This design was run with modified .lib files in place of the original ASAP7 PDK's. Gate delays, capacitances and power were changed (see the excerpt below), so these are not the results of the original ASAP7. The PDK's .lef, .gds and wire RC files are unchanged.

### src/rtl/mgmt_obi_arbiter.sv
// rtl/mgmt_obi_arbiter.sv - arbiter sharing one OBI manager port between imem and dmem managers
//
// Merges the management CPU instruction-fetch (imem) and data (dmem) OBI managers onto
// a single downstream OBI port. Round-robin between the two, with the selection locked
// while a forwarded request waits for gnt. An in-order ID FIFO routes each response
// back to the manager that issued the request.
//
// Configuration macro: MGMT_OBI_ARB_DMEM_PRIO_EN
//   defined   - dmem wins every unlocked tie (fixed priority)
//   undefined - round-robin on ties, imem wins the first tie after reset
//
// Ports:
//   clk_i          clock
//   rst_i          asynchronous reset, active-high
//   imem_req_i     instruction-fetch manager request
//   imem_rsp_o     instruction-fetch manager response
//   dmem_req_i     data manager request
//   dmem_rsp_o     data manager response
//   mem_req_o      shared downstream request
//   mem_rsp_i      shared downstream response
//   outstanding_o  number of granted transactions awaiting rvalid
//   proto_err_o    one-cycle pulse on rvalid with nothing in flight

package mgmt_obi_arbiter_pkg;
    typedef struct packed {
        logic [31:0] addr;
        logic        we;
        logic [3:0]  be;
        logic [31:0] wdata;
        logic [0:0]  aid;
        logic [0:0]  a_optional;
    } obi_a_chan_t;

    typedef struct packed {
        logic        req;
        obi_a_chan_t a;
    } obi_req_t;

    typedef struct packed {
        logic [31:0] rdata;
        logic [0:0]  rid;
        logic        err;
        logic [0:0]  r_optional;
    } obi_r_chan_t;

    typedef struct packed {
        logic        gnt;
        logic        rvalid;
        obi_r_chan_t r;
    } obi_rsp_t;
endpackage

module mgmt_obi_arbiter #(
    parameter int unsigned MaxOutstanding = 2,
    parameter type obi_req_t = mgmt_obi_arbiter_pkg::obi_req_t,
    parameter type obi_rsp_t = mgmt_obi_arbiter_pkg::obi_rsp_t
) (
    input  logic                                  clk_i,
    input  logic                                  rst_i,
    input  obi_req_t                              imem_req_i,
    output obi_rsp_t                              imem_rsp_o,
    input  obi_req_t                              dmem_req_i,
    output obi_rsp_t                              dmem_rsp_o,
    output obi_req_t                              mem_req_o,
    input  obi_rsp_t                              mem_rsp_i,
    output logic [$clog2(MaxOutstanding+1)-1:0]   outstanding_o,
    output logic                                  proto_err_o
);

    localparam int unsigned CntW = $clog2(MaxOutstanding + 1);
    localparam int unsigned PtrW = (MaxOutstanding > 1) ? $clog2(MaxOutstanding) : 1;
    localparam logic [CntW-1:0] CntMax  = CntW'(MaxOutstanding);
    localparam logic [PtrW-1:0] PtrLast = PtrW'(MaxOutstanding - 1);

    logic                      lock_q, lock_d;
    logic                      sel_q, sel_d;
    logic                      last_q, last_d;
    logic [MaxOutstanding-1:0] fifo_q, fifo_d;
    logic [PtrW-1:0]           wptr_q, wptr_d;
    logic [PtrW-1:0]           rptr_q, rptr_d;
    logic [CntW-1:0]           cnt_q, cnt_d;

    logic     sel;
    obi_req_t sel_req;
    logic     full;
    logic     hs;
    logic     pop;
    logic     head;

    // Requester selection: 0 = imem, 1 = dmem.
    always_comb begin
        sel = 1'b0;
        if (lock_q) begin
            // Hold the waiting request so its address stays stable until gnt.
            sel = sel_q;
        end else if (imem_req_i.req && dmem_req_i.req) begin
`ifdef MGMT_OBI_ARB_DMEM_PRIO_EN
            sel = 1'b1;
`else
            sel = ~last_q;
`endif
        end else begin
            sel = dmem_req_i.req;
        end
    end

    assign sel_req = sel ? dmem_req_i : imem_req_i;
    // Full uses the registered count, so rvalid never reaches mem_req_o.req.
    assign full    = (cnt_q == CntMax);
    assign pop     = mem_rsp_i.rvalid && (cnt_q != '0) && !rst_i;
    assign head    = fifo_q[rptr_q];
    assign hs      = mem_req_o.req && mem_rsp_i.gnt;

    // Forwarding, grant and response routing.
    always_comb begin
        mem_req_o  = '0;
        imem_rsp_o = '0;
        dmem_rsp_o = '0;
        if (sel_req.req) begin
            mem_req_o.a   = sel_req.a;
            mem_req_o.req = !full && !rst_i;
        end
        imem_rsp_o.gnt = mem_req_o.req && mem_rsp_i.gnt && !sel;
        dmem_rsp_o.gnt = mem_req_o.req && mem_rsp_i.gnt && sel;
        if (pop) begin
            if (head) begin
                dmem_rsp_o.rvalid = 1'b1;
                dmem_rsp_o.r      = mem_rsp_i.r;
            end else begin
                imem_rsp_o.rvalid = 1'b1;
                imem_rsp_o.r      = mem_rsp_i.r;
            end
        end
    end

    assign proto_err_o   = mem_rsp_i.rvalid && (cnt_q == '0) && !rst_i;
    assign outstanding_o = cnt_q;

    // Next-state: lock, round-robin history and the in-order ID FIFO.
    always_comb begin
        lock_d = lock_q;
        sel_d  = sel_q;
        last_d = last_q;
        fifo_d = fifo_q;
        wptr_d = wptr_q;
        rptr_d = rptr_q;
        cnt_d  = cnt_q;
        if (hs) begin
            lock_d         = 1'b0;
            last_d         = sel;
            fifo_d[wptr_q] = sel;
            wptr_d         = (wptr_q == PtrLast) ? '0 : wptr_q + PtrW'(1);
        end else if (mem_req_o.req) begin
            lock_d = 1'b1;
            sel_d  = sel;
        end
        if (pop) begin
            rptr_d = (rptr_q == PtrLast) ? '0 : rptr_q + PtrW'(1);
        end
        case ({hs, pop})
            2'b10:   cnt_d = cnt_q + CntW'(1);
            2'b01:   cnt_d = cnt_q - CntW'(1);
            default: cnt_d = cnt_q;
        endcase
    end

    always_ff @(posedge clk_i or posedge rst_i) begin
        if (rst_i) begin
            lock_q <= 1'b0;
            sel_q  <= 1'b0;
            last_q <= 1'b1;
            fifo_q <= '0;
            wptr_q <= '0;
            rptr_q <= '0;
            cnt_q  <= '0;
        end else begin
            lock_q <= lock_d;
            sel_q  <= sel_d;
            last_q <= last_d;
            fifo_q <= fifo_d;
            wptr_q <= wptr_d;
            rptr_q <= rptr_d;
            cnt_q  <= cnt_d;
        end
    end

endmodule

### config.mk
export PLATFORM = asap7
export DESIGN_NAME = mgmt_obi_arbiter
export DESIGN_NICKNAME = d
export VERILOG_FILES = /design/src/rtl/mgmt_obi_arbiter.sv
export SDC_FILE = /design/constraint.sdc
export NUM_CORES = 1
export LEC_CHECK = 0
export BUFFER_PORTS_ARGS = -buffer_cell BUFx4_ASAP7_75t_R
export CORE_ASPECT_RATIO = 0.5
export CORE_MARGIN = 1.2
export CORE_UTILIZATION = 40
export CORNER = TC
export DETAILED_ROUTE_END_ITERATION = 8
export PLACE_DENSITY_LB_ADDON = 0.1
export SLEW_MARGIN = 20
export SYNTH_ARGS = -nofsm -noshare
export SYNTH_HDL_FRONTEND = slang
export SYNTH_SLANG_ARGS = --single-unit
export TC_NLDM_LIB_FILES = /design/modified/asap7sc7p5t_AO_RVT_TT_nldm_211120.lib /design/modified/asap7sc7p5t_INVBUF_RVT_TT_nldm_220122.lib /design/modified/asap7sc7p5t_OA_RVT_TT_nldm_211120.lib /design/modified/asap7sc7p5t_SIMPLE_RVT_TT_nldm_211120.lib /design/modified/asap7sc7p5t_SEQ_RVT_TT_nldm_220123.lib
export TNS_END_PERCENT = 5
### constraint.sdc
# times in ps, capacitances in fF
create_clock -name clk_i -period 685 [get_ports clk_i]
set_input_delay 68.5 -clock clk_i [delete_from_list [all_inputs] [get_ports clk_i]]
set_output_delay 68.5 -clock clk_i [all_outputs]
set_load 5 [all_outputs]
### asap7_excerpts/config.mk
# Excerpt of asap7/config.mk
# A value set with ?= is a default, which the design's own settings replace.
export DONT_USE_CELLS          = *x1p*_ASAP7* *xp*_ASAP7*
export DONT_USE_CELLS          += SDF* ICG*
export MIN_ROUTING_LAYER       ?= M2
export MIN_CLK_ROUTING_LAYER   ?= M4
export MAX_ROUTING_LAYER       ?= M7
### asap7_excerpts/tech.lef
# Excerpt of asap7/lef/asap7_tech_1x_201209.lef
LAYER M1
  TYPE ROUTING ;
  DIRECTION VERTICAL ;
  PITCH 0.036 ;
  WIDTH 0.018 ;
END M1
LAYER M2
  TYPE ROUTING ;
  DIRECTION HORIZONTAL ;
  WIDTH 0.018 ;
  PITCH 0.045 0.036 ;
END M2
LAYER M3
  TYPE ROUTING ;
  DIRECTION VERTICAL ;
  PITCH 0.036 ;
  WIDTH 0.018 ;
END M3
LAYER M4
  TYPE ROUTING ;
  DIRECTION HORIZONTAL ;
  PITCH 0.048 ;
  WIDTH 0.024 ;
END M4
LAYER M5
  TYPE ROUTING ;
  DIRECTION VERTICAL ;
  PITCH 0.048 ;
  WIDTH 0.024 ;
END M5
LAYER M6
  TYPE ROUTING ;
  DIRECTION HORIZONTAL ;
  PITCH 0.064 ;
  WIDTH 0.032 ;
END M6
LAYER M7
  TYPE ROUTING ;
  DIRECTION VERTICAL ;
  PITCH 0.064 ;
  WIDTH 0.032 ;
  TYPE ROUTING ;
  DIRECTION VERTICAL ;
END M7
# Excerpt of asap7/lef/asap7sc7p5t_28_R_1x_220121a.lef
SITE asap7sc7p5t
  CLASS CORE ;
  SIZE 0.054 BY 0.270 ;
END asap7sc7p5t
### asap7_excerpts/setRC.tcl
# Excerpt of asap7/setRC.tcl
# kohm/um and fF/um, for estimates until the routed wires are extracted.
set_layer_rc -layer M2 -resistance 4.62311E-02 -capacitance 1.84542E-01
set_layer_rc -layer M3 -resistance 3.63251E-02 -capacitance 1.53955E-01
set_layer_rc -layer M4 -resistance 2.03083E-02 -capacitance 1.89434E-01
set_layer_rc -layer M5 -resistance 1.93005E-02 -capacitance 1.71593E-01
set_layer_rc -layer M6 -resistance 1.18619E-02 -capacitance 1.76146E-01
set_layer_rc -layer M7 -resistance 1.25311E-02 -capacitance 1.47030E-01
set_wire_rc -signal -resistance 3.23151E-02 -capacitance 1.73323E-01
set_wire_rc -clock -resistance 5.13971E-02 -capacitance 1.44549E-01
### asap7_excerpts/modified/cells.lib
/* modified .lib: these are not the original PDK's values */
/* Excerpt of the modified library that the flow read. It holds, for a selection of cell families,
   the type with the most total area after synthesis (run 1). It also covers part of the worst setup
   path after layout (run 1). Delay tables are given for some arcs of that path, cut to the rows and
   columns near its slews and loads. Further tables are examples, with their first few index points
   only. Units and nominal conditions, the same in each file, are given once. Other cells,
   attributes and tables are omitted. */
/* /design/modified/asap7sc7p5t_AO_RVT_TT_nldm_211120.lib (modified) */
library (asap7sc7p5t_AO_RVT_TT_nldm_211120) {
  delay_model : table_lookup;
  capacitive_load_unit (1,ff);
  leakage_power_unit : "1pW";
  time_unit : "1ps";
  voltage_unit : "1V";
  input_threshold_pct_fall : 50;
  input_threshold_pct_rise : 50;
  nom_voltage : 0.7;
  output_threshold_pct_fall : 50;
  output_threshold_pct_rise : 50;
  slew_lower_threshold_pct_fall : 10;
  slew_lower_threshold_pct_rise : 10;
  slew_upper_threshold_pct_fall : 90;
  slew_upper_threshold_pct_rise : 90;
  lu_table_template (delay_template_7x7_x1) {
    variable_1 : input_net_transition;
    variable_2 : total_output_net_capacitance;
  }
  cell (AOI21x1_ASAP7_75t_R) {
    area : 0.11664;
    leakage_power () {
      value : 210.752;
    }
    pin (Y) {
      direction : output;
      function : "(!A1 * !B) + (!A2 * !B)";
      max_capacitance : 23.04;
      timing () {
        related_pin : "A1";
        timing_sense : negative_unate;
        timing_type : combinational;
        cell_rise (delay_template_7x7_x1) {
          index_1 ("5, 10, 20");
          index_2 ("0.36, 0.72");
          values ( \
            "11.2669, 13.3739", \
            "12.9866, 15.0737", \
            "15.5527, 18.0651" \
          );
        }
      }
    }
    pin (A1) {
      direction : input;
      capacitance : 1.2349;
    }
    pin (A2) {
      direction : input;
      capacitance : 1.06925;
    }
    pin (B) {
      direction : input;
      capacitance : 1.25915;
    }
  }
}
/* /design/modified/asap7sc7p5t_INVBUF_RVT_TT_nldm_220122.lib (modified) */
library (asap7sc7p5t_INVBUF_RVT_TT_nldm_211120) {
  lu_table_template (delay_template_7x7_x1) {
    variable_1 : input_net_transition;
    variable_2 : total_output_net_capacitance;
  }
  cell (BUFx2_ASAP7_75t_R) {
    area : 0.0729;
    leakage_power () {
      value : 188.268;
    }
    pin (Y) {
      direction : output;
      function : "A";
      max_capacitance : 92.16;
    }
    pin (A) {
      direction : input;
      capacitance : 0.630449;
    }
  }
  cell (BUFx3_ASAP7_75t_R) {
    area : 0.08748;
    pin (Y) {
      direction : output;
      function : "A";
      max_capacitance : 92.16;
      timing () {
        related_pin : "A";
        timing_sense : positive_unate;
        timing_type : combinational;
        cell_rise (delay_template_7x7_x1) {
          index_1 ("80, 160");
          index_2 ("23.04, 46.08");
          values ( \
            "49.6452, 73.7136", \
            "57.3643, 81.5177" \
          );
        }
      }
    }
    pin (A) {
      direction : input;
      capacitance : 0.742916;
    }
  }
  cell (INVx1_ASAP7_75t_R) {
    area : 0.04374;
    leakage_power () {
      value : 66.5064;
    }
    pin (Y) {
      direction : output;
      function : "!A";
      max_capacitance : 46.08;
      timing () {
        related_pin : "A";
        timing_sense : negative_unate;
        timing_type : combinational;
        cell_rise (delay_template_7x7_x1) {
          index_1 ("40, 80");
          index_2 ("1.44, 2.88");
          values ( \
            "20.4916, 27.9537", \
            "27.8421, 38.3533" \
          );
        }
      }
    }
    pin (A) {
      direction : input;
      capacitance : 0.638526;
    }
  }
}
/* /design/modified/asap7sc7p5t_OA_RVT_TT_nldm_211120.lib (modified) */
library (asap7sc7p5t_OA_RVT_TT_nldm_211120) {
  lu_table_template (delay_template_7x7_x1) {
    variable_1 : input_net_transition;
    variable_2 : total_output_net_capacitance;
  }
  power_lut_template (power_template_7x7_x1) {
    variable_1 : input_transition_time;
    variable_2 : total_output_net_capacitance;
  }
  cell (OA211x2_ASAP7_75t_R) {
    area : 0.11664;
    pin (Y) {
      direction : output;
      function : "(A1 * B * C) + (A2 * B * C)";
      max_capacitance : 92.16;
      timing () {
        related_pin : "A1";
        timing_sense : positive_unate;
        timing_type : combinational;
        cell_rise (delay_template_7x7_x1) {
          index_1 ("20, 40");
          index_2 ("23.04, 46.08, 92.16");
          values ( \
            "90.0192, 143.424, 249.897", \
            "96.7678, 150.192, 256.672" \
          );
        }
      }
    }
    pin (A1) {
      direction : input;
      capacitance : 0.512497;
    }
    pin (A2) {
      direction : input;
      capacitance : 0.542753;
    }
    pin (B) {
      direction : input;
      capacitance : 0.413503;
    }
    pin (C) {
      direction : input;
      capacitance : 0.424677;
    }
  }
  cell (OA21x2_ASAP7_75t_R) {
    area : 0.10206;
    leakage_power () {
      value : 220.499;
    }
    pin (Y) {
      direction : output;
      function : "(A1 * B) + (A2 * B)";
      max_capacitance : 92.16;
      internal_power () {
        related_pin : "B";
        when : "(!A1 * A2)";
        rise_power (power_template_7x7_x1) {
          index_1 ("5, 10, 20");
          index_2 ("1.44, 2.88, 5.76");
          values ( \
            "0.111561, 0.116952, 0.122422", \
            "0.109182, 0.114411, 0.120021", \
            "0.106495, 0.108915, 0.115008" \
          );
        }
      }
    }
    pin (A1) {
      direction : input;
      capacitance : 0.582418;
    }
    pin (A2) {
      direction : input;
      capacitance : 0.614136;
    }
    pin (B) {
      direction : input;
      capacitance : 0.601287;
    }
  }
}
/* /design/modified/asap7sc7p5t_SIMPLE_RVT_TT_nldm_211120.lib (modified) */
library (asap7sc7p5t_SIMPLE_RVT_TT_nldm_211120) {
  lu_table_template (delay_template_7x7_x1) {
    variable_1 : input_net_transition;
    variable_2 : total_output_net_capacitance;
  }
  power_lut_template (power_template_7x7_x1) {
    variable_1 : input_transition_time;
    variable_2 : total_output_net_capacitance;
  }
  cell (AND2x2_ASAP7_75t_R) {
    area : 0.08748;
    leakage_power () {
      value : 137.803;
    }
    pin (Y) {
      direction : output;
      function : "(A * B)";
      max_capacitance : 92.16;
      internal_power () {
        related_pin : "B";
        rise_power (power_template_7x7_x1) {
          index_1 ("5, 10, 20");
          index_2 ("1.44, 2.88");
          values ( \
            "0.16284, 0.170212", \
            "0.159695, 0.166986", \
            "0.154029, 0.158261" \
          );
        }
      }
    }
    pin (A) {
      direction : input;
      capacitance : 0.642824;
    }
    pin (B) {
      direction : input;
      capacitance : 0.700008;
    }
  }
  cell (AND3x1_ASAP7_75t_R) {
    area : 0.08748;
    pin (Y) {
      direction : output;
      function : "(A * B * C)";
      max_capacitance : 46.08;
      timing () {
        related_pin : "B";
        timing_sense : positive_unate;
        timing_type : combinational;
        cell_rise (delay_template_7x7_x1) {
          index_1 ("40, 80, 160");
          index_2 ("0.72, 1.44, 2.88");
          values ( \
            "31.466, 35.4649, 42.2683", \
            "37.5366, 41.5624, 48.4934", \
            "45.8362, 50.0759, 57.1203" \
          );
        }
      }
    }
    pin (A) {
      direction : input;
      capacitance : 0.784374;
    }
    pin (B) {
      direction : input;
      capacitance : 0.73551;
    }
    pin (C) {
      direction : input;
      capacitance : 0.734546;
    }
  }
  cell (NAND2x1_ASAP7_75t_R) {
    area : 0.08748;
    leakage_power () {
      value : 72.076;
    }
    pin (Y) {
      direction : output;
      function : "(!A) + (!B)";
      max_capacitance : 46.08;
      timing () {
        related_pin : "A";
        timing_sense : negative_unate;
        timing_type : combinational;
        cell_rise (delay_template_7x7_x1) {
          index_1 ("5, 10, 20");
          index_2 ("0.72, 1.44");
          values ( \
            "13.6978, 17.6105", \
            "15.9621, 20.0033", \
            "20.7909, 24.7559" \
          );
        }
      }
    }
    pin (A) {
      direction : input;
      capacitance : 1.20802;
    }
    pin (B) {
      direction : input;
      capacitance : 1.2082;
    }
  }
  cell (NOR2x1_ASAP7_75t_R) {
    area : 0.08748;
    leakage_power () {
      value : 76.3184;
    }
    pin (Y) {
      direction : output;
      function : "(!A * !B)";
      max_capacitance : 46.08;
      timing () {
        related_pin : "A";
        timing_sense : negative_unate;
        timing_type : combinational;
        cell_rise (delay_template_7x7_x1) {
          index_1 ("5, 10, 20");
          index_2 ("0.72, 1.44, 2.88");
          values ( \
            "7.31197, 9.52236, 13.8769", \
            "8.49657, 10.7244, 15.1015", \
            "10.3774, 12.8564, 17.257" \
          );
        }
      }
    }
    pin (A) {
      direction : input;
      capacitance : 0.951292;
    }
    pin (B) {
      direction : input;
      capacitance : 0.966321;
    }
  }
  cell (OR3x1_ASAP7_75t_R) {
    area : 0.08748;
    leakage_power () {
      value : 97.7986;
    }
    pin (Y) {
      direction : output;
      function : "(A) + (B) + (C)";
      max_capacitance : 46.08;
      timing () {
        related_pin : "A";
        timing_sense : positive_unate;
        timing_type : combinational;
        cell_rise (delay_template_7x7_x1) {
          index_1 ("5, 10, 20");
          index_2 ("0.72, 1.44, 2.88");
          values ( \
            "19.0257, 23.4019, 31.7184", \
            "21.422, 25.7899, 34.1195", \
            "25.5332, 29.9117, 38.2505" \
          );
        }
      }
    }
    pin (A) {
      direction : input;
      capacitance : 0.68615;
    }
    pin (B) {
      direction : input;
      capacitance : 0.641552;
    }
    pin (C) {
      direction : input;
      capacitance : 0.641884;
    }
  }
  cell (TIEHIx1_ASAP7_75t_R) {
    area : 0.04374;
    leakage_power () {
      value : 1.00836;
    }
    pin (H) {
      direction : output;
      function : "1";
    }
  }
  cell (XNOR2x2_ASAP7_75t_R) {
    area : 0.16038;
    leakage_power () {
      value : 212.883;
    }
    pin (Y) {
      direction : output;
      function : "(A * B) + (!A * !B)";
      max_capacitance : 92.16;
      timing () {
        related_pin : "A";
        timing_sense : positive_unate;
        timing_type : combinational;
        when : "B";
        cell_rise (delay_template_7x7_x1) {
          index_1 ("5, 10, 20");
          index_2 ("1.44, 2.88, 5.76");
          values ( \
            "19.8862, 23.2423, 29.0058", \
            "20.9348, 24.2904, 30.055", \
            "22.9763, 26.3209, 32.064" \
          );
        }
      }
    }
    pin (A) {
      direction : input;
      capacitance : 0.943475;
    }
    pin (B) {
      direction : input;
      capacitance : 0.912138;
    }
  }
}
/* /design/modified/asap7sc7p5t_SEQ_RVT_TT_nldm_220123.lib (modified) */
library (asap7sc7p5t_SEQ_RVT_TT_nldm_220123) {
  lu_table_template (delay_template_7x7) {
    variable_1 : input_net_transition;
    variable_2 : total_output_net_capacitance;
  }
  power_lut_template (passive_power_template_7x1) {
    variable_1 : input_transition_time;
  }
  cell (DFFASRHQNx1_ASAP7_75t_R) {
    area : 0.37908;
    leakage_power () {
      value : 259.7;
    }
    pin (QN) {
      direction : output;
      function : "IQN";
      max_capacitance : 46.08;
      timing () {
        related_pin : "CLK";
        timing_sense : non_unate;
        timing_type : rising_edge;
        cell_fall (delay_template_7x7) {
          index_1 ("10, 20");
          index_2 ("5.76, 11.52");
          values ( \
            "94.7307, 119.593", \
            "98.5984, 123.463" \
          );
        }
      }
    }
    pin (CLK) {
      direction : input;
      capacitance : 0.490673;
      internal_power () {
        when : "(!D * !RESETN * !SETN * !QN)";
        rise_power (passive_power_template_7x1) {
          index_1 ("5, 10");
          values ( \
            "0.157538, 0.155824" \
          );
        }
      }
    }
    pin (D) {
      direction : input;
      capacitance : 0.59538;
    }
    pin (RESETN) {
      direction : input;
      capacitance : 0.784177;
    }
    pin (SETN) {
      direction : input;
      capacitance : 1.14422;
    }
    ff (IQN,IQNN) {
      clear : "!SETN";
      clocked_on : "CLK";
      next_state : "!D";
      preset : "!RESETN";
    }
  }
}
# results with the modified .lib
Word level (Yosys, flattened, before mapping)
Cells that the tools add are included.
{"block": "word_totals", "input_bits": 183, "word_cells": 55, "register_bits": 9, "out_inout_bits": 149}
{"block": "classes", "n_addsub": 4, "n_reduce_logical": 18, "n_bitwise": 2, "n_lt_le_gt_ge": 3, "eq_ne": 3, "muxes": 18}
{"op": "$mux W36", "count": 4}
{"op": "$mux W72", "count": 2}
{"op": "$logic_and A1 B1 Y1", "count": 10}
{"op": "$mux W1", "count": 9}
{"op": "$reduce_bool A2 Y1", "count": 3}
{"op": "$eq A2 B2 Y1 const B", "count": 2}
{"op": "$lt A1 B2 Y1 const B", "count": 2}
{"op": "$pmux W2 S2", "count": 1}
{"op": "$logic_not A1 Y1", "count": 3}
{"op": "$add A1 B1 Y1 const B", "count": 2}
{"op": "$add A2 B1 Y2 const B", "count": 1}
{"op": "$bwmux W2", "count": 1}
{"op": "$eq A2 B1 Y1 const B", "count": 1}
{"op": "$logic_not A2 Y1", "count": 1}
{"op": "$not A1 Y1", "count": 2}
{"op": "$reduce_and A2 Y1", "count": 1}
{"op": "$sub A2 B1 Y2 const B", "count": 1}
{"op": "$demux W1 S1", "count": 1}
{"op": "$ge A1 B1 Y1 const B", "count": 1}

Longest topological paths before layout
Gate-level depths: netlist (run 1).
{"block": "depth", "depth_word": 8, "ltp_mapped": 7, "mapped_depth_nobuf": 5}

Least setup slack after synthesis (run 1)
OpenSTA, ideal clock, no wires.
{"block": "synth_timing", "path_kind": "input-to-output", "from": "input port rst_i", "to": "output port dmem_rsp_o[10] (netlist bit)", "arrival_ps": 267.9, "required_ps": 616.5, "stages": 5, "n_path_buf": 2, "slack_ps": 348.6, "path_cell_list": "INVx1 > OA211x2 > BUFx2 > BUFx2 > AND3x1"}
{"item": "start, declared", "line": "59", "text": "input logic rst_i,"}
{"item": "end, declared", "line": "63", "text": "output obi_rsp_t dmem_rsp_o,"}

The excerpt's cells in the synthesized netlist (run 1)
{"lib_cell": "AND2x2", "count": 150, "area_um2": 13.122}
{"lib_cell": "OA21x2", "count": 73, "area_um2": 7.450}
{"lib_cell": "AND3x1", "count": 73, "area_um2": 6.386}
{"lib_cell": "DFFASRHQNx1", "count": 9, "area_um2": 3.412}
{"lib_cell": "BUFx2", "count": 38, "area_um2": 2.770}
{"lib_cell": "XNOR2x2", "count": 4, "area_um2": 0.642}
{"lib_cell": "AOI21x1", "count": 4, "area_um2": 0.467}
{"lib_cell": "INVx1", "count": 9, "area_um2": 0.394}
{"lib_cell": "OR3x1", "count": 4, "area_um2": 0.350}
{"lib_cell": "NOR2x1", "count": 3, "area_um2": 0.262}
{"lib_cell": "OA211x2", "count": 2, "area_um2": 0.233}
{"lib_cell": "NAND2x1", "count": 2, "area_um2": 0.175}
{"lib_cell": "TIEHIx1", "count": 1, "area_um2": 0.044}
{"lib_cell": "types not in the excerpt (9)", "count": 12, "area_um2": 1.473}
{"lib_cell": "all cells", "count": 384, "area_um2": 37.179}

Cell delays on the worst setup path of the routed design (run 1)
Loads are pin plus wire capacitance. Wire resistance can move a delay away from a plain table lookup.
{"block": "layout_launch", "path_kind": "reg-to-output", "launch_clk_at_ps": 37.1}
{"lib_cell": "DFFASRHQNx1", "arc": "CLK -> QN", "edge_in_out": "rise -> fall", "input_wire_delay_ps": 0.0, "input_slew_ps": 12.1, "output_load_fF": 6.66, "cell_delay_ps": 98.8, "t_out_ps": 135.8}
{"lib_cell": "INVx1", "arc": "A -> Y", "edge_in_out": "fall -> rise", "input_wire_delay_ps": 1.1, "input_slew_ps": 74.4, "output_load_fF": 1.99, "cell_delay_ps": 30.6, "t_out_ps": 167.5}
{"lib_cell": "OA211x2", "arc": "A1 -> Y", "edge_in_out": "rise -> rise", "input_wire_delay_ps": 0.1, "input_slew_ps": 36.3, "output_load_fF": 24.22, "cell_delay_ps": 94.8, "t_out_ps": 262.4}
{"lib_cell": "BUFx3", "arc": "A -> Y", "edge_in_out": "rise -> rise", "input_wire_delay_ps": 4.8, "input_slew_ps": 141.3, "output_load_fF": 38.31, "cell_delay_ps": 64.9, "t_out_ps": 332.0}
{"lib_cell": "AND3x1", "arc": "B -> Y", "edge_in_out": "rise -> rise", "input_wire_delay_ps": 12.9, "input_slew_ps": 108.7, "output_load_fF": 0.71, "cell_delay_ps": 40.5, "t_out_ps": 385.4}
{"lib_cell": "BUFx4", "arc": "A -> Y", "edge_in_out": "rise -> rise", "input_wire_delay_ps": 0.1, "input_slew_ps": 16.3, "output_load_fF": 5.97, "cell_delay_ps": 24.4, "t_out_ps": 409.8}
{"block": "layout_path_end", "arrival_ps": 411.4, "required_ps": 616.5, "slack_ps": 205.1}

# results with the modified .lib
==> run_summary.xml, run 1 <==
<?xml version="1.0" encoding="UTF-8"?>
<metrics>
  <group name="floorplan">
    <metric name="die_w" unit="µm">16.0</metric>
    <metric name="initial_core_util" unit="">0.423</metric>
    <metric name="fp.coreArea" unit="µm²">87.8</metric>
    <metric name="row_count" unit="">24</metric>
    <metric name="die_h" unit="µm">9.22</metric>
    <metric name="top_level_ports" unit="">332</metric>
    <metric name="design.die.area" unit="µm²">148</metric>
  </group>
  <group name="drt">
    <metric name="drt_wl_total" unit="µm">1610</metric>
    <metric name="route.detailed.wl_per_inst" unit="µm">2.17</metric>
    <metric name="number_of_drc_violations_after_detailed_routing" unit="">0</metric>
    <metric name="drt_pre_antenna_iters" unit="">3</metric>
    <metric name="residual_antenna_violating_net_count_after_detailed_routing" unit="">0</metric>
    <metric name="post_drt_via_cell_ratio" unit="">6.45</metric>
    <metric name="detail_route.iter0.violations" unit="">177</metric>
    <metric name="dr_total_vias" unit="">4802</metric>
  </group>
  <group name="critical_path">
    <metric name="worstPathBufferInverterCount" unit="">3</metric>
    <metric name="critical_path_arrival" unit="ps">411</metric>
    <metric name="setup.worst_path.end_class" unit="">output pin</metric>
    <metric name="timing.critical_path.cells" unit="">INVx1, OA211x2, BUFx3, AND3x1, BUFx4</metric>
    <metric name="critPathSlowestCell" unit="">DFFASRHQNx1_ASAP7_75t_R</metric>
    <metric name="worst_r2r_path_depth" unit="">7</metric>
    <metric name="critical-path-top-delay-family" unit="">buffers and inverters</metric>
    <metric name="critical_path.startpoint_type" unit="">flip-flop</metric>
    <metric name="r2r_start" unit="">sel_q</metric>
    <metric name="r2r_setup_slack" unit="ps">322</metric>
    <metric name="critPathMaxFanout" unit="">46</metric>
    <metric name="timing.critical_path.slowest_cell_delay" unit="ps">99</metric>
    <metric name="regToRegEndpoint" unit="">fifo_q[1]</metric>
    <metric name="worst-endpoint-required" unit="ps">617</metric>
    <metric name="critPathKind" unit="">flip-flop to output pin</metric>
  </group>
  <group name="placed_design">
    <metric name="gpl.final_weighted_congestion" unit="">0.573</metric>
    <metric name="port_buffers" unit="">331</metric>
    <metric name="detailedPlace.worstSlack" unit="ps">226</metric>
    <metric name="place_area" unit="µm²">70.8</metric>
    <metric name="post-dp-hpwl" unit="µm">1420</metric>
  </group>
  <group name="timing">
    <metric name="fin_skew" unit="ps">1.33</metric>
    <metric name="slew_violations" unit="">0</metric>
    <metric name="whs" unit="ps">55.4</metric>
    <metric name="achievable-frequency" unit="MHz">2080</metric>
    <metric name="worst_slack" unit="ps">205</metric>
    <metric name="final_min_period_over_clock_period" unit="">0.701</metric>
    <metric name="relSlewSlack" unit="">0.375</metric>
    <metric name="final_hold_viol_count" unit="">0</metric>
    <metric name="grt_setup_unrepaired" unit="">false</metric>
    <metric name="worst_pin_slew" unit="ps">200</metric>
    <metric name="setup_total_negative_slack" unit="ps">0</metric>
    <metric name="timing.final.setup_violations" unit="">0</metric>
    <metric name="time_the_final_worst_path_needs_with_i_o_delays_and_setup" unit="ps">480</metric>
  </group>
  <group name="synth">
    <metric name="synth_simple_gate_area_frac" unit="">0.559</metric>
    <metric name="post_synth_instance_area" unit="µm²">37.2</metric>
    <metric name="main_combinational_cell_family_by_area_after_synthesis" unit="">simple AND/OR/NAND/NOR gates</metric>
    <metric name="ys_seq_area_frac" unit="">0.0918</metric>
    <metric name="post_synthesis_adder_cell_area_fraction" unit="">0</metric>
    <metric name="synth-warning-count" unit="">1</metric>
    <metric name="synth_cells" unit="">384</metric>
    <metric name="yosys_register_bits" unit="">9</metric>
    <metric name="syn-mean-instance-area" unit="µm²">0.0968</metric>
    <metric name="synth-compound-area-share" unit="">0.244</metric>
    <metric name="synth_xor_area_frac" unit="">0.0173</metric>
    <metric name="synth_cell_type_count" unit="">22</metric>
  </group>
  <group name="clock_network">
    <metric name="cts_resized" unit="">0</metric>
    <metric name="cts.sink_count" unit="">9</metric>
    <metric name="cts.clk_slew.worst_paths" unit="ps">12</metric>
    <metric name="tritoncts" unit="">built</metric>
    <metric name="ctsRootBufferMaster" unit="">BUFx4_ASAP7_75t_R</metric>
    <metric name="worstSkewPairLatency" unit="ps">37</metric>
    <metric name="cts.htree.levels" unit="">1</metric>
    <metric name="cts_hold_repair.buffers" unit="">0</metric>
    <metric name="cts-buffers-inserted" unit="">3</metric>
    <metric name="clk_buf_depth" unit="">2</metric>
    <metric name="post_cts_setup_driven_buffer_insertion_count" unit="">0</metric>
  </group>
  <group name="layout">
    <metric name="fin_area" unit="µm²">71.3</metric>
    <metric name="post_route_cells_drive_above_1_share" unit="">0.828</metric>
    <metric name="layout-area-overhead-vs-synth" unit="%">91.8</metric>
    <metric name="finish.net_count" unit="">880</metric>
    <metric name="number_of_antenna_cells_inserted" unit="">0</metric>
  </group>
  <group name="power">
    <metric name="power.switching_fraction" unit="">0.594</metric>
    <metric name="combinationalPowerShare" unit="">0.926</metric>
    <metric name="ir_worst_vdd" unit="V">0.00316</metric>
    <metric name="power_switching" unit="µW">345</metric>
    <metric name="power-per-cell-area" unit="nW/µm²">8140</metric>
    <metric name="power.clock.fraction" unit="">0.025</metric>
    <metric name="sequentialPowerShare" unit="">0.048</metric>
    <metric name="cell_internal_pwr" unit="µW">236</metric>
    <metric name="leakage_power_summed_over_all_cells" unit="µW">0.104</metric>
  </group>
  <group name="flow_run">
    <metric name="max_cap_violations" unit="">0</metric>
  </group>
  <group name="global_route">
    <metric name="gr-total-overflow" unit="">0</metric>
    <metric name="pin_count_of_the_biggest_net_entering_global_routing" unit="">74</metric>
    <metric name="grt_pass1_vias" unit="">4655</metric>
    <metric name="grt_pass1_wl" unit="µm">2430</metric>
    <metric name="grt_use_total" unit="">0.127</metric>
  </group>
  <group name="run_status">
    <metric name="status" unit="">finished, final reports clean</metric>
  </group>
  <group name="min_path">
    <metric name="hold_class" unit="">input port to async pin</metric>
  </group>
</metrics>
-- layout by cell type (no fill, tap or decap), types with 3 or more instances in the layout --
master / Yosys / final
AND2x2_ASAP7_75t_R: 150 / 150
AND3x1_ASAP7_75t_R: 73 / 73
AOI21x1_ASAP7_75t_R: 4 / 4
BUFx10_ASAP7_75t_R: 0 / 3
BUFx3_ASAP7_75t_R: 0 / 5
BUFx4_ASAP7_75t_R: 0 / 334
DFFASRHQNx1_ASAP7_75t_R: 9 / 9
INVx1_ASAP7_75t_R: 9 / 9
NOR2x1_ASAP7_75t_R: 3 / 3
OA21x2_ASAP7_75t_R: 73 / 73
OR3x1_ASAP7_75t_R: 4 / 4
TIEHIx1_ASAP7_75t_R: 1 / 9
XNOR2x2_ASAP7_75t_R: 4 / 4
-- synth_stat cells --
cell type / n / area [µm²]
DFFASRHQNx1_ASAP7_75t_R: 9 / 3.41
INVx1_ASAP7_75t_R: 9 / 0.394
AND2x2_ASAP7_75t_R: 150 / 13.1
XNOR2x2_ASAP7_75t_R: 4 / 0.642
OAI21x1_ASAP7_75t_R: 2 / 0.233
TIEHIx1_ASAP7_75t_R: 1 / 0.0437
AO21x1_ASAP7_75t_R: 3 / 0.262
AND5x1_ASAP7_75t_R: 1 / 0.117
AOI221x1_ASAP7_75t_R: 1 / 0.204
NOR3x1_ASAP7_75t_R: 1 / 0.160
INVx2_ASAP7_75t_R: 1 / 0.0583
OR3x1_ASAP7_75t_R: 4 / 0.350
OA211x2_ASAP7_75t_R: 2 / 0.233
AO211x2_ASAP7_75t_R: 1 / 0.233
NOR2x1_ASAP7_75t_R: 3 / 0.262
AOI21x1_ASAP7_75t_R: 4 / 0.467
AND4x1_ASAP7_75t_R: 1 / 0.102
OR3x2_ASAP7_75t_R: 1 / 0.102
BUFx2_ASAP7_75t_R: 38 / 2.77
AND3x1_ASAP7_75t_R: 73 / 6.39
NAND2x1_ASAP7_75t_R: 2 / 0.175
OA21x2_ASAP7_75t_R: 73 / 7.45
-- cell type report --
class | instances | area, µm²
clock buffers | 4 | 0.510
fillers | 490 | 16.5
inverters | 10 | 0.452
multi-input cells | 326 | 30.5
flip-flops and latches | 9 | 3.41
well taps | 48 | 1.40
tie cells | 9 | 0.394
repair buffers | 338 | 34.6
-- per-layer routing --
metal | track usage | vias to the layer above | wire [µm]
M7 | 0 | - | 0
M6 | 0 | 0 | 0
M5 | 0.0962 | 2 | 218
M4 | 0.109 | 219 | 302
M3 | 0.225 | 449 | 652
M2 | 0.203 | 2240 | 441
M1 | - | 1892 | -
-- registers in the layout (all words and copies together) (netlist names) --
signal and flops:
lock_q 1, fifo_q 2, outstanding_o 2, rptr_q 1, sel_q 1, wptr_q 1, last_q 1
-- power by group through the flow --
stage,clock [µW],combinational (µW),sequential [µW]
2_1_floorplan,0,414,24.8
3_3_place_gp,0,533,27.9
3_5_place_dp,0,539,28.1
4_1_cts,14.9,540,28.1
5_1_grt,15.5,559,28.8
6_report,14.8,537,28.1
-- kinds of logic after synthesis --
family | count (synthesis)
and+or+nand+nor | 236
other | 1
xor gates and xnor gates | 4
AOI/OAI and AO/OA | 86
DFF | 9
buffers and inverters | 48
-- per-stage QoR --
| stage | total power, µW | util | cells |
|---|---|---|---|
| floorplan | 438 | - | 392 |
| global placement | 561 | 0.802 | 738 |
| detailed placement | 567 | 0.806 | 740 |
| CTS | 583 | 0.812 | 744 |
| global route | 603 | 0.812 | 744 |
| finish | 580 | 0.812 | 744 |
-- worst max-delay path by stage --
stage | from | end | slack (ps) | depth (start not counted)
CTS | outstanding_o[0] | imem_rsp_o[12] | 211 | 5
floorplan | rst_i | dmem_rsp_o[10] | 349 | 5
detailed placement | rst_i | imem_rsp_o[12] | 226 | 6
finish | outstanding_o[0] | imem_rsp_o[5] | 205 | 5
global route | outstanding_o[0] | imem_rsp_o[23] | 191 | 5
global placement | imem_req_i[71] | mem_req_o[52] | 209 | 8
No activity file was read; power rests on OpenSTA's default activity.
==> run 2, diff against run 1 <==
--- a/config.mk
+++ b/config.mk
@@ -5,10 +5,11 @@
 export SDC_FILE = /design/constraint.sdc
 export NUM_CORES = 1
 export LEC_CHECK = 0
+export ABC_AREA = 1
 export BUFFER_PORTS_ARGS = -buffer_cell BUFx4_ASAP7_75t_R
 export CORE_ASPECT_RATIO = 0.5
 export CORE_MARGIN = 1.2
-export CORE_UTILIZATION = 40
+export CORE_UTILIZATION = 39
 export CORNER = TC
 export DETAILED_ROUTE_END_ITERATION = 8
 export PLACE_DENSITY_LB_ADDON = 0.1
==> constraint.sdc (replaced) <==
# times in ps, capacitances in fF
create_clock -name clk_i -period 480 [get_ports clk_i]
set_input_delay 48 -clock clk_i [delete_from_list [all_inputs] [get_ports clk_i]]
set_output_delay 48 -clock clk_i [all_outputs]
set_load 5 [all_outputs]
# results with the modified .lib
==> run 2 against run 1 <==
First-iteration DRC count fell by 29%. Final cell count rose by 1.6%. Power rose by 51%. Non-clock buffer count fell by 2. Global-route usage fell by 0.73 points. Sequential share of layout area fell by 0.17 points. Core utilization fell by 8.5 points. Clock skew barely moved. Critical path depth rose by 2.
==> run_summary.xml, run 2 <==
<?xml version="1.0" encoding="UTF-8"?>
<metrics>
  <group name="drt">
    <metric name="drt_wl_total" unit="µm">1720</metric>
    <metric name="drt_pre_antenna_iters" unit="">2</metric>
    <metric name="dr_total_vias" unit="">5069</metric>
    <metric name="detail_route.iter0.violations" unit="">126</metric>
    <metric name="dr_wl_m3" unit="µm">706</metric>
    <metric name="post_drt_via_cell_ratio" unit="">6.71</metric>
    <metric name="route.detailed.wl_per_inst" unit="µm">2.27</metric>
    <metric name="number_of_drc_violations_after_detailed_routing" unit="">0</metric>
    <metric name="wl_m2" unit="µm">508</metric>
    <metric name="wl_m4" unit="µm">323</metric>
    <metric name="residual_antenna_violating_net_count_after_detailed_routing" unit="">0</metric>
  </group>
  <group name="layout">
    <metric name="finish.net_count" unit="">888</metric>
    <metric name="post-route-util" unit="">0.727</metric>
    <metric name="top_library_cells_by_usage_in_the_layout_fill_and_taps_aside" unit="">BUFx4_ASAP7_75t_R, OA21x2_ASAP7_75t_R, AND3x1_ASAP7_75t_R, AND2x2_ASAP7_75t_R, NOR2x1_ASAP7_75t_R</metric>
    <metric name="number_of_antenna_cells_inserted" unit="">0</metric>
    <metric name="layout-area-overhead-vs-synth" unit="%">78.9</metric>
    <metric name="mostFrequentLayoutCell" unit="">BUFx4_ASAP7_75t_R</metric>
    <metric name="post_route_cells_drive_above_1_share" unit="">0.831</metric>
  </group>
  <group name="clock_network">
    <metric name="cts.htree.levels" unit="">1</metric>
    <metric name="ctsRootBufferMaster" unit="">BUFx4_ASAP7_75t_R</metric>
    <metric name="cts-buffers-inserted" unit="">3</metric>
    <metric name="cts_hold_repair.buffers" unit="">0</metric>
    <metric name="cts.clk_slew.worst_paths" unit="ps">11</metric>
    <metric name="worstSkewPairLatency" unit="ps">37</metric>
    <metric name="cts.sink_count" unit="">9</metric>
    <metric name="post_cts_setup_driven_buffer_insertion_count" unit="">0</metric>
    <metric name="clk_buf_depth" unit="">2</metric>
    <metric name="cts_resized" unit="">0</metric>
    <metric name="tritoncts" unit="">built</metric>
  </group>
  <group name="global_route">
    <metric name="gr-total-overflow" unit="">0</metric>
    <metric name="grt_pass1_wl" unit="µm">2490</metric>
    <metric name="grt_pass1_vias" unit="">4665</metric>
    <metric name="grt_use_total" unit="">0.120</metric>
    <metric name="pin_count_of_the_biggest_net_entering_global_routing" unit="">77</metric>
  </group>
  <group name="synth">
    <metric name="yosys_register_bits" unit="">9</metric>
    <metric name="async_flop_share" unit="">1.00</metric>
    <metric name="yosysTopAreaCell" unit="">OA21x2_ASAP7_75t_R</metric>
    <metric name="syn-mean-instance-area" unit="µm²">0.103</metric>
    <metric name="synth_top_cells_by_count" unit="">OA21x2_ASAP7_75t_R, AND2x2_ASAP7_75t_R, AND3x1_ASAP7_75t_R, BUFx2_ASAP7_75t_R, BUFx3_ASAP7_75t_R</metric>
    <metric name="synth_top_cells_by_area" unit="">OA21x2_ASAP7_75t_R, AND2x2_ASAP7_75t_R, AND3x1_ASAP7_75t_R</metric>
    <metric name="synth_cells" unit="">402</metric>
    <metric name="synth_largest_type_area_fraction" unit="">0.356</metric>
    <metric name="synth_most_common_cell" unit="">OA21x2_ASAP7_75t_R</metric>
    <metric name="synth-warning-count" unit="">1</metric>
    <metric name="ys_seq_area_frac" unit="">0.0826</metric>
    <metric name="postSynth.topFlopCell" unit="">DFFASRHQNx1_ASAP7_75t_R</metric>
    <metric name="post_synth_instance_area" unit="µm²">41.3</metric>
    <metric name="synth_cell_type_count" unit="">27</metric>
  </group>
  <group name="timing">
    <metric name="worst_pin_slew" unit="ps">197</metric>
    <metric name="fin_skew" unit="ps">1.32</metric>
    <metric name="timing.final.setup_violations" unit="">0</metric>
    <metric name="final_min_period_over_clock_period" unit="">0.946</metric>
    <metric name="slew_violations" unit="">0</metric>
    <metric name="final_hold_viol_count" unit="">0</metric>
    <metric name="setup_total_negative_slack" unit="ps">0</metric>
    <metric name="achievable-frequency" unit="MHz">2200</metric>
    <metric name="time_the_final_worst_path_needs_with_i_o_delays_and_setup" unit="ps">454</metric>
    <metric name="grt_setup_unrepaired" unit="">false</metric>
    <metric name="relSlewSlack" unit="">0.386</metric>
  </group>
  <group name="power">
    <metric name="power.clock.fraction" unit="">0.018</metric>
    <metric name="power_switching" unit="µW">543</metric>
    <metric name="sequentialPowerShare" unit="">0.041</metric>
    <metric name="ir_worst_vdd" unit="V">0.00409</metric>
    <metric name="power.switching_fraction" unit="">0.619</metric>
    <metric name="power" unit="µW">877</metric>
    <metric name="cell_internal_pwr" unit="µW">334</metric>
    <metric name="power-per-cell-area" unit="nW/µm²">11900</metric>
    <metric name="leakage_power_summed_over_all_cells" unit="µW">0.108</metric>
    <metric name="combinationalPowerShare" unit="">0.941</metric>
  </group>
  <group name="placed_design">
    <metric name="post-dp-hpwl" unit="µm">1430</metric>
    <metric name="gpl.final_weighted_congestion" unit="">0.579</metric>
    <metric name="port_buffers" unit="">331</metric>
  </group>
  <group name="critical_path">
    <metric name="critPathKind" unit="">flip-flop to output pin</metric>
    <metric name="critPathMaxFanout" unit="">76</metric>
    <metric name="critical-path-top-delay-family" unit="">simple AND/OR/NAND/NOR gates</metric>
    <metric name="timing.critical_path.slowest_cell_delay" unit="ps">87</metric>
    <metric name="setup.worst_path.end_class" unit="">output pin</metric>
    <metric name="critPathSlowestCell" unit="">DFFASRHQNx1_ASAP7_75t_R</metric>
    <metric name="worstPathBufferInverterCount" unit="">2</metric>
    <metric name="critical_path_arrival" unit="ps">406</metric>
    <metric name="critical-path-top-cell-by-count" unit="">NOR2x2_ASAP7_75t_R</metric>
    <metric name="worst-endpoint-required" unit="ps">432</metric>
    <metric name="timing.critical_path.cells" unit="">NAND2x2, NOR2x2, NOR2x2, BUFx3, AND2x2, OA21x2, BUFx4</metric>
    <metric name="critical_path.startpoint_type" unit="">flip-flop</metric>
  </group>
  <group name="floorplan">
    <metric name="row_count" unit="">26</metric>
    <metric name="initial_core_util" unit="">0.406</metric>
    <metric name="die_h" unit="µm">9.68</metric>
    <metric name="design.die.area" unit="µm²">164</metric>
    <metric name="fp.coreArea" unit="µm²">102</metric>
    <metric name="die_w" unit="µm">17.0</metric>
    <metric name="top_level_ports" unit="">332</metric>
  </group>
  <group name="flow_run">
    <metric name="max_cap_violations" unit="">0</metric>
  </group>
  <group name="min_path">
    <metric name="hold_class" unit="">input port to async pin</metric>
  </group>
  <group name="run_status">
    <metric name="status" unit="">finished, final reports clean</metric>
  </group>
</metrics>
-- run 2: cell count changes after synthesis, moves of 7 or more --
cell                delta
NOR2x2_ASAP7_75t_R     +7
BUFx3_ASAP7_75t_R     +20
OA21x2_ASAP7_75t_R    +71
BUFx2_ASAP7_75t_R     -17
AND2x2_ASAP7_75t_R    -77
NOR2x1_ASAP7_75t_R    +12
-- run 2: path summary, 6_finish.rpt --
check / slack, ps / start / end / depth (start not counted)
setup / recovery: 26 / lock_q / mem_req_o[51] / 7
setup reg to reg: 142 / lock_q / outstanding_o[0] / 9
hold / removal: 19 / rst_i / fifo_q[1] / 2
hold reg to reg: 82 / fifo_q[1] / fifo_q[1] / 3
min in group clk_i: 42 / mem_rsp_i[36] / sel_q / 3
max in group asynchronous: 426 / rst_i / last_q / 2
-- run 2: kinds of logic (layout without fill, tap and decap cells) --
kind of cell | count (synthesis) | in the layout | share of synthesized area
buffers and inverters | 62 | 356 | 0.119
other | 1 | 9 | 0.00106
DFF | 9 | 9 | 0.0826
AOI/OAI and AO/OA | 149 | 149 | 0.369
and+or+nand+nor | 178 | 178 | 0.417
xor gates and xnor gates | 3 | 3 | 0.0117
-- run 2: area by class of cell --
type                    instances  area, µm²
well taps                      52       1.52
multi-input cells             330       32.9
flip-flops and latches          9       3.41
inverters                      16      0.962
fillers                       601       27.7
tie cells                       9      0.394
repair buffers                336       34.3
clock buffers                   4      0.379
-- run 2: metrics by stage --
step / setup WS [ps] / std cells / area, µm² / hold WS, ps
after floorplan: 178 / 410 / 41.6 / 34.3
after global placement: 82.2 / 752 / 73.5 / 57.7
after detailed placement: 77.1 / 752 / 73.5 / 58.2
after CTS: 36.2 / 756 / 73.9 / 19.3
after global routing: 10.9 / 756 / 73.9 / 19.8
final: 25.9 / 756 / 73.9 / 19.1
-- run 2: power by group through the flow --
stage	combinational [µW]	clock, µW	sequential (µW)
after floorplan	656	0	34.8
after global placement	822	0	36.1
after detailed placement	826	0	36.6
after CTS	827	16.1	36.3
after global routing	858	17.1	37.2
final	825	15.9	36.1
-- run 2: layer usage --
layer	part of all wire	track usage	up-vias
M1	-	-	1966
M2	0.30	0.215	2440
M3	0.41	0.222	473
M4	0.19	0.0949	188
M5	0.10	0.0585	2
M6	0	0	0
M7	0	0	-
==> run 3, diff against run 2 <==
--- a/config.mk
+++ b/config.mk
@@ -6,7 +6,7 @@
 export NUM_CORES = 1
 export LEC_CHECK = 0
 export ABC_AREA = 1
-export BUFFER_PORTS_ARGS = -buffer_cell BUFx4_ASAP7_75t_R
+export BUFFER_PORTS_ARGS = -buffer_cell BUFx3_ASAP7_75t_R
 export CORE_ASPECT_RATIO = 0.5
 export CORE_MARGIN = 1.2
 export CORE_UTILIZATION = 39
# results with the modified .lib
==> run 3 against run 2 <==
Setup slack better by 1.1 ps. Clock-buffer cell count unchanged. Clock power up 33%. Power down 1.4%. Largest cell class is now multi-input gates. Largest power group unchanged.
==> run_summary.xml, run 3 (same netlist as run 2, synthesis figures left out) <==
<?xml version="1.0" encoding="UTF-8"?>
<metrics>
  <group name="run_status">
    <metric name="status" unit="">finished, final reports clean</metric>
  </group>
  <group name="clock_network">
    <metric name="cts.htree.levels" unit="">1</metric>
    <metric name="post_cts_setup_driven_buffer_insertion_count" unit="">0</metric>
    <metric name="ctsRootBufferMaster" unit="">BUFx4_ASAP7_75t_R</metric>
    <metric name="worstSkewPairLatency" unit="ps">37</metric>
    <metric name="cts-buffers-inserted" unit="">3</metric>
    <metric name="tritoncts" unit="">built</metric>
    <metric name="cts_resized" unit="">0</metric>
    <metric name="cts_hold_repair.buffers" unit="">0</metric>
    <metric name="cts.sink_count" unit="">9</metric>
    <metric name="clk_buf_depth" unit="">2</metric>
    <metric name="cts.clk_slew.worst_paths" unit="ps">12</metric>
  </group>
  <group name="power">
    <metric name="power" unit="µW">865</metric>
    <metric name="power-per-cell-area" unit="nW/µm²">12500</metric>
    <metric name="leakage_power_summed_over_all_cells" unit="µW">0.0984</metric>
    <metric name="ir_worst_vdd" unit="V">0.00444</metric>
  </group>
  <group name="floorplan">
    <metric name="die_w" unit="µm">17.0</metric>
    <metric name="top_level_ports" unit="">332</metric>
    <metric name="die_h" unit="µm">9.68</metric>
    <metric name="fp.coreArea" unit="µm²">102</metric>
    <metric name="row_count" unit="">26</metric>
    <metric name="initial_core_util" unit="">0.406</metric>
    <metric name="design.die.area" unit="µm²">164</metric>
  </group>
  <group name="global_route">
    <metric name="gr-total-overflow" unit="">0</metric>
    <metric name="grt_pass1_wl" unit="µm">2420</metric>
    <metric name="pin_count_of_the_biggest_net_entering_global_routing" unit="">77</metric>
    <metric name="grt_pass1_vias" unit="">4680</metric>
    <metric name="grt_use_total" unit="">0.116</metric>
  </group>
  <group name="critical_path">
    <metric name="r2r_setup_slack" unit="ps">143</metric>
    <metric name="worstPathBufferInverterCount" unit="">2</metric>
    <metric name="worst-endpoint-required" unit="ps">432</metric>
    <metric name="critical-path-top-delay-family" unit="">simple AND/OR/NAND/NOR gates</metric>
    <metric name="critical_path_arrival" unit="ps">405</metric>
    <metric name="critPathKind" unit="">flip-flop to output pin</metric>
    <metric name="critPathMaxFanout" unit="">76</metric>
    <metric name="timing.critical_path.cells" unit="">NAND2x2, NOR2x2, NOR2x2, BUFx3, AND2x2, OA21x2, BUFx3</metric>
    <metric name="timing.critical_path.slowest_cell_delay" unit="ps">87</metric>
    <metric name="critPathSlowestCell" unit="">DFFASRHQNx1_ASAP7_75t_R</metric>
    <metric name="setup.worst_path.end_class" unit="">output pin</metric>
    <metric name="critical_path.startpoint_type" unit="">flip-flop</metric>
  </group>
  <group name="placed_design">
    <metric name="gpl.final_weighted_congestion" unit="">0.582</metric>
    <metric name="port_buffers" unit="">331</metric>
    <metric name="post-dp-hpwl" unit="µm">1370</metric>
  </group>
  <group name="timing">
    <metric name="final_hold_viol_count" unit="">0</metric>
    <metric name="final_min_period_over_clock_period" unit="">0.944</metric>
    <metric name="timing.final.setup_violations" unit="">0</metric>
    <metric name="grt_setup_unrepaired" unit="">false</metric>
    <metric name="achievable-frequency" unit="MHz">2210</metric>
    <metric name="slew_violations" unit="">0</metric>
    <metric name="setup_total_negative_slack" unit="ps">0</metric>
    <metric name="time_the_final_worst_path_needs_with_i_o_delays_and_setup" unit="ps">453</metric>
    <metric name="relSlewSlack" unit="">0.401</metric>
    <metric name="worst_pin_slew" unit="ps">192</metric>
    <metric name="fin_skew" unit="ps">1.19</metric>
  </group>
  <group name="drt">
    <metric name="top_layer_used" unit="">M5</metric>
    <metric name="route.detailed.wl_per_inst" unit="µm">2.21</metric>
    <metric name="drt_pre_antenna_iters" unit="">3</metric>
    <metric name="wl_m4" unit="µm">316</metric>
    <metric name="detail_route.iter0.violations" unit="">121</metric>
    <metric name="residual_antenna_violating_net_count_after_detailed_routing" unit="">0</metric>
    <metric name="post_drt_via_cell_ratio" unit="">6.67</metric>
    <metric name="dr_total_vias" unit="">5042</metric>
    <metric name="dr_wl_m3" unit="µm">654</metric>
    <metric name="number_of_drc_violations_after_detailed_routing" unit="">0</metric>
    <metric name="drt_wl_total" unit="µm">1670</metric>
    <metric name="wl_m2" unit="µm">496</metric>
  </group>
  <group name="layout">
    <metric name="top_library_cells_by_usage_in_the_layout_fill_and_taps_aside" unit="">BUFx3_ASAP7_75t_R, OA21x2_ASAP7_75t_R, AND3x1_ASAP7_75t_R, AND2x2_ASAP7_75t_R, NOR2x1_ASAP7_75t_R</metric>
    <metric name="number_of_antenna_cells_inserted" unit="">0</metric>
    <metric name="layout-area-overhead-vs-synth" unit="%">67.5</metric>
    <metric name="post-route-util" unit="">0.681</metric>
    <metric name="post_route_cells_drive_above_1_share" unit="">0.831</metric>
    <metric name="mostFrequentLayoutCell" unit="">BUFx3_ASAP7_75t_R</metric>
    <metric name="finish.net_count" unit="">888</metric>
  </group>
  <group name="flow_run">
    <metric name="max_cap_violations" unit="">0</metric>
  </group>
  <group name="min_path">
    <metric name="hold_class" unit="">input port to async pin</metric>
  </group>
</metrics>
[run 3: area by class of cell]
cell class / count / area (µm²)
clock buffer: 4 / 0.510
fill: 636 / 32.4
inverter: 16 / 0.962
multi-input combinational: 330 / 32.9
sequential: 9 / 3.41
tap: 52 / 1.52
tie: 9 / 0.394
timing repair buffer: 336 / 29.5
[run 3: stage by stage]
| stage | std cells | setup WS (ps) | instance area, µm² | hold slack (ps) |
|---|---|---|---|---|
| 2_1_floorplan | 410 | 178 | 41.6 | 34.3 |
| 3_3_place_gp | 752 | 85.8 | 68.7 | 51.1 |
| 3_5_place_dp | 752 | 81.6 | 68.7 | 51.4 |
| 4_1_cts | 756 | 39.0 | 69.2 | 11.0 |
| 5_1_grt | 756 | 16.1 | 69.2 | 11.1 |
| 6_report | 756 | 27.0 | 69.2 | 10.6 |
[run 3: where the power goes]
group / internal [µW] / leakage (µW) / switching (µW)
Combinational: 282 / 0.0960 / 525
Clock: 12.0 / 0.000918 / 9.26
Sequential: 23.3 / 0.00150 / 12.6
Total: 318 / 0.0984 / 547
[run 3: worst paths after layout]
| check | from | to | depth (start not counted) |
|---|---|---|---|
| max in group asynchronous | rst_i | last_q | 2 |
| worst max register to register | lock_q | outstanding_o[0] | 9 |
| worst max-delay path | lock_q | mem_req_o[43] | 7 |
| worst min register to register | fifo_q[1] | fifo_q[1] | 3 |
| min in group clk_i | mem_rsp_i[36] | sel_q | 3 |
| worst min-delay path | rst_i | outstanding_o[1] | 2 |
[run 3: worst reg2reg max path: cells and delay by family (launching register included)]
family	cells	stage delay [ps]
buffers and inverters	2	82
flip-flops	1	87
AND/OR/NAND/NOR	7	149
[run 3: per-layer routing]
layer / vias to the layer above / global-route usage
M1: 1966 / -
M2: 2437 / 0.207
M3: 449 / 0.203
M4: 190 / 0.0896
M5: 0 / 0.0738
M6: 0 / 0
M7: - / 0
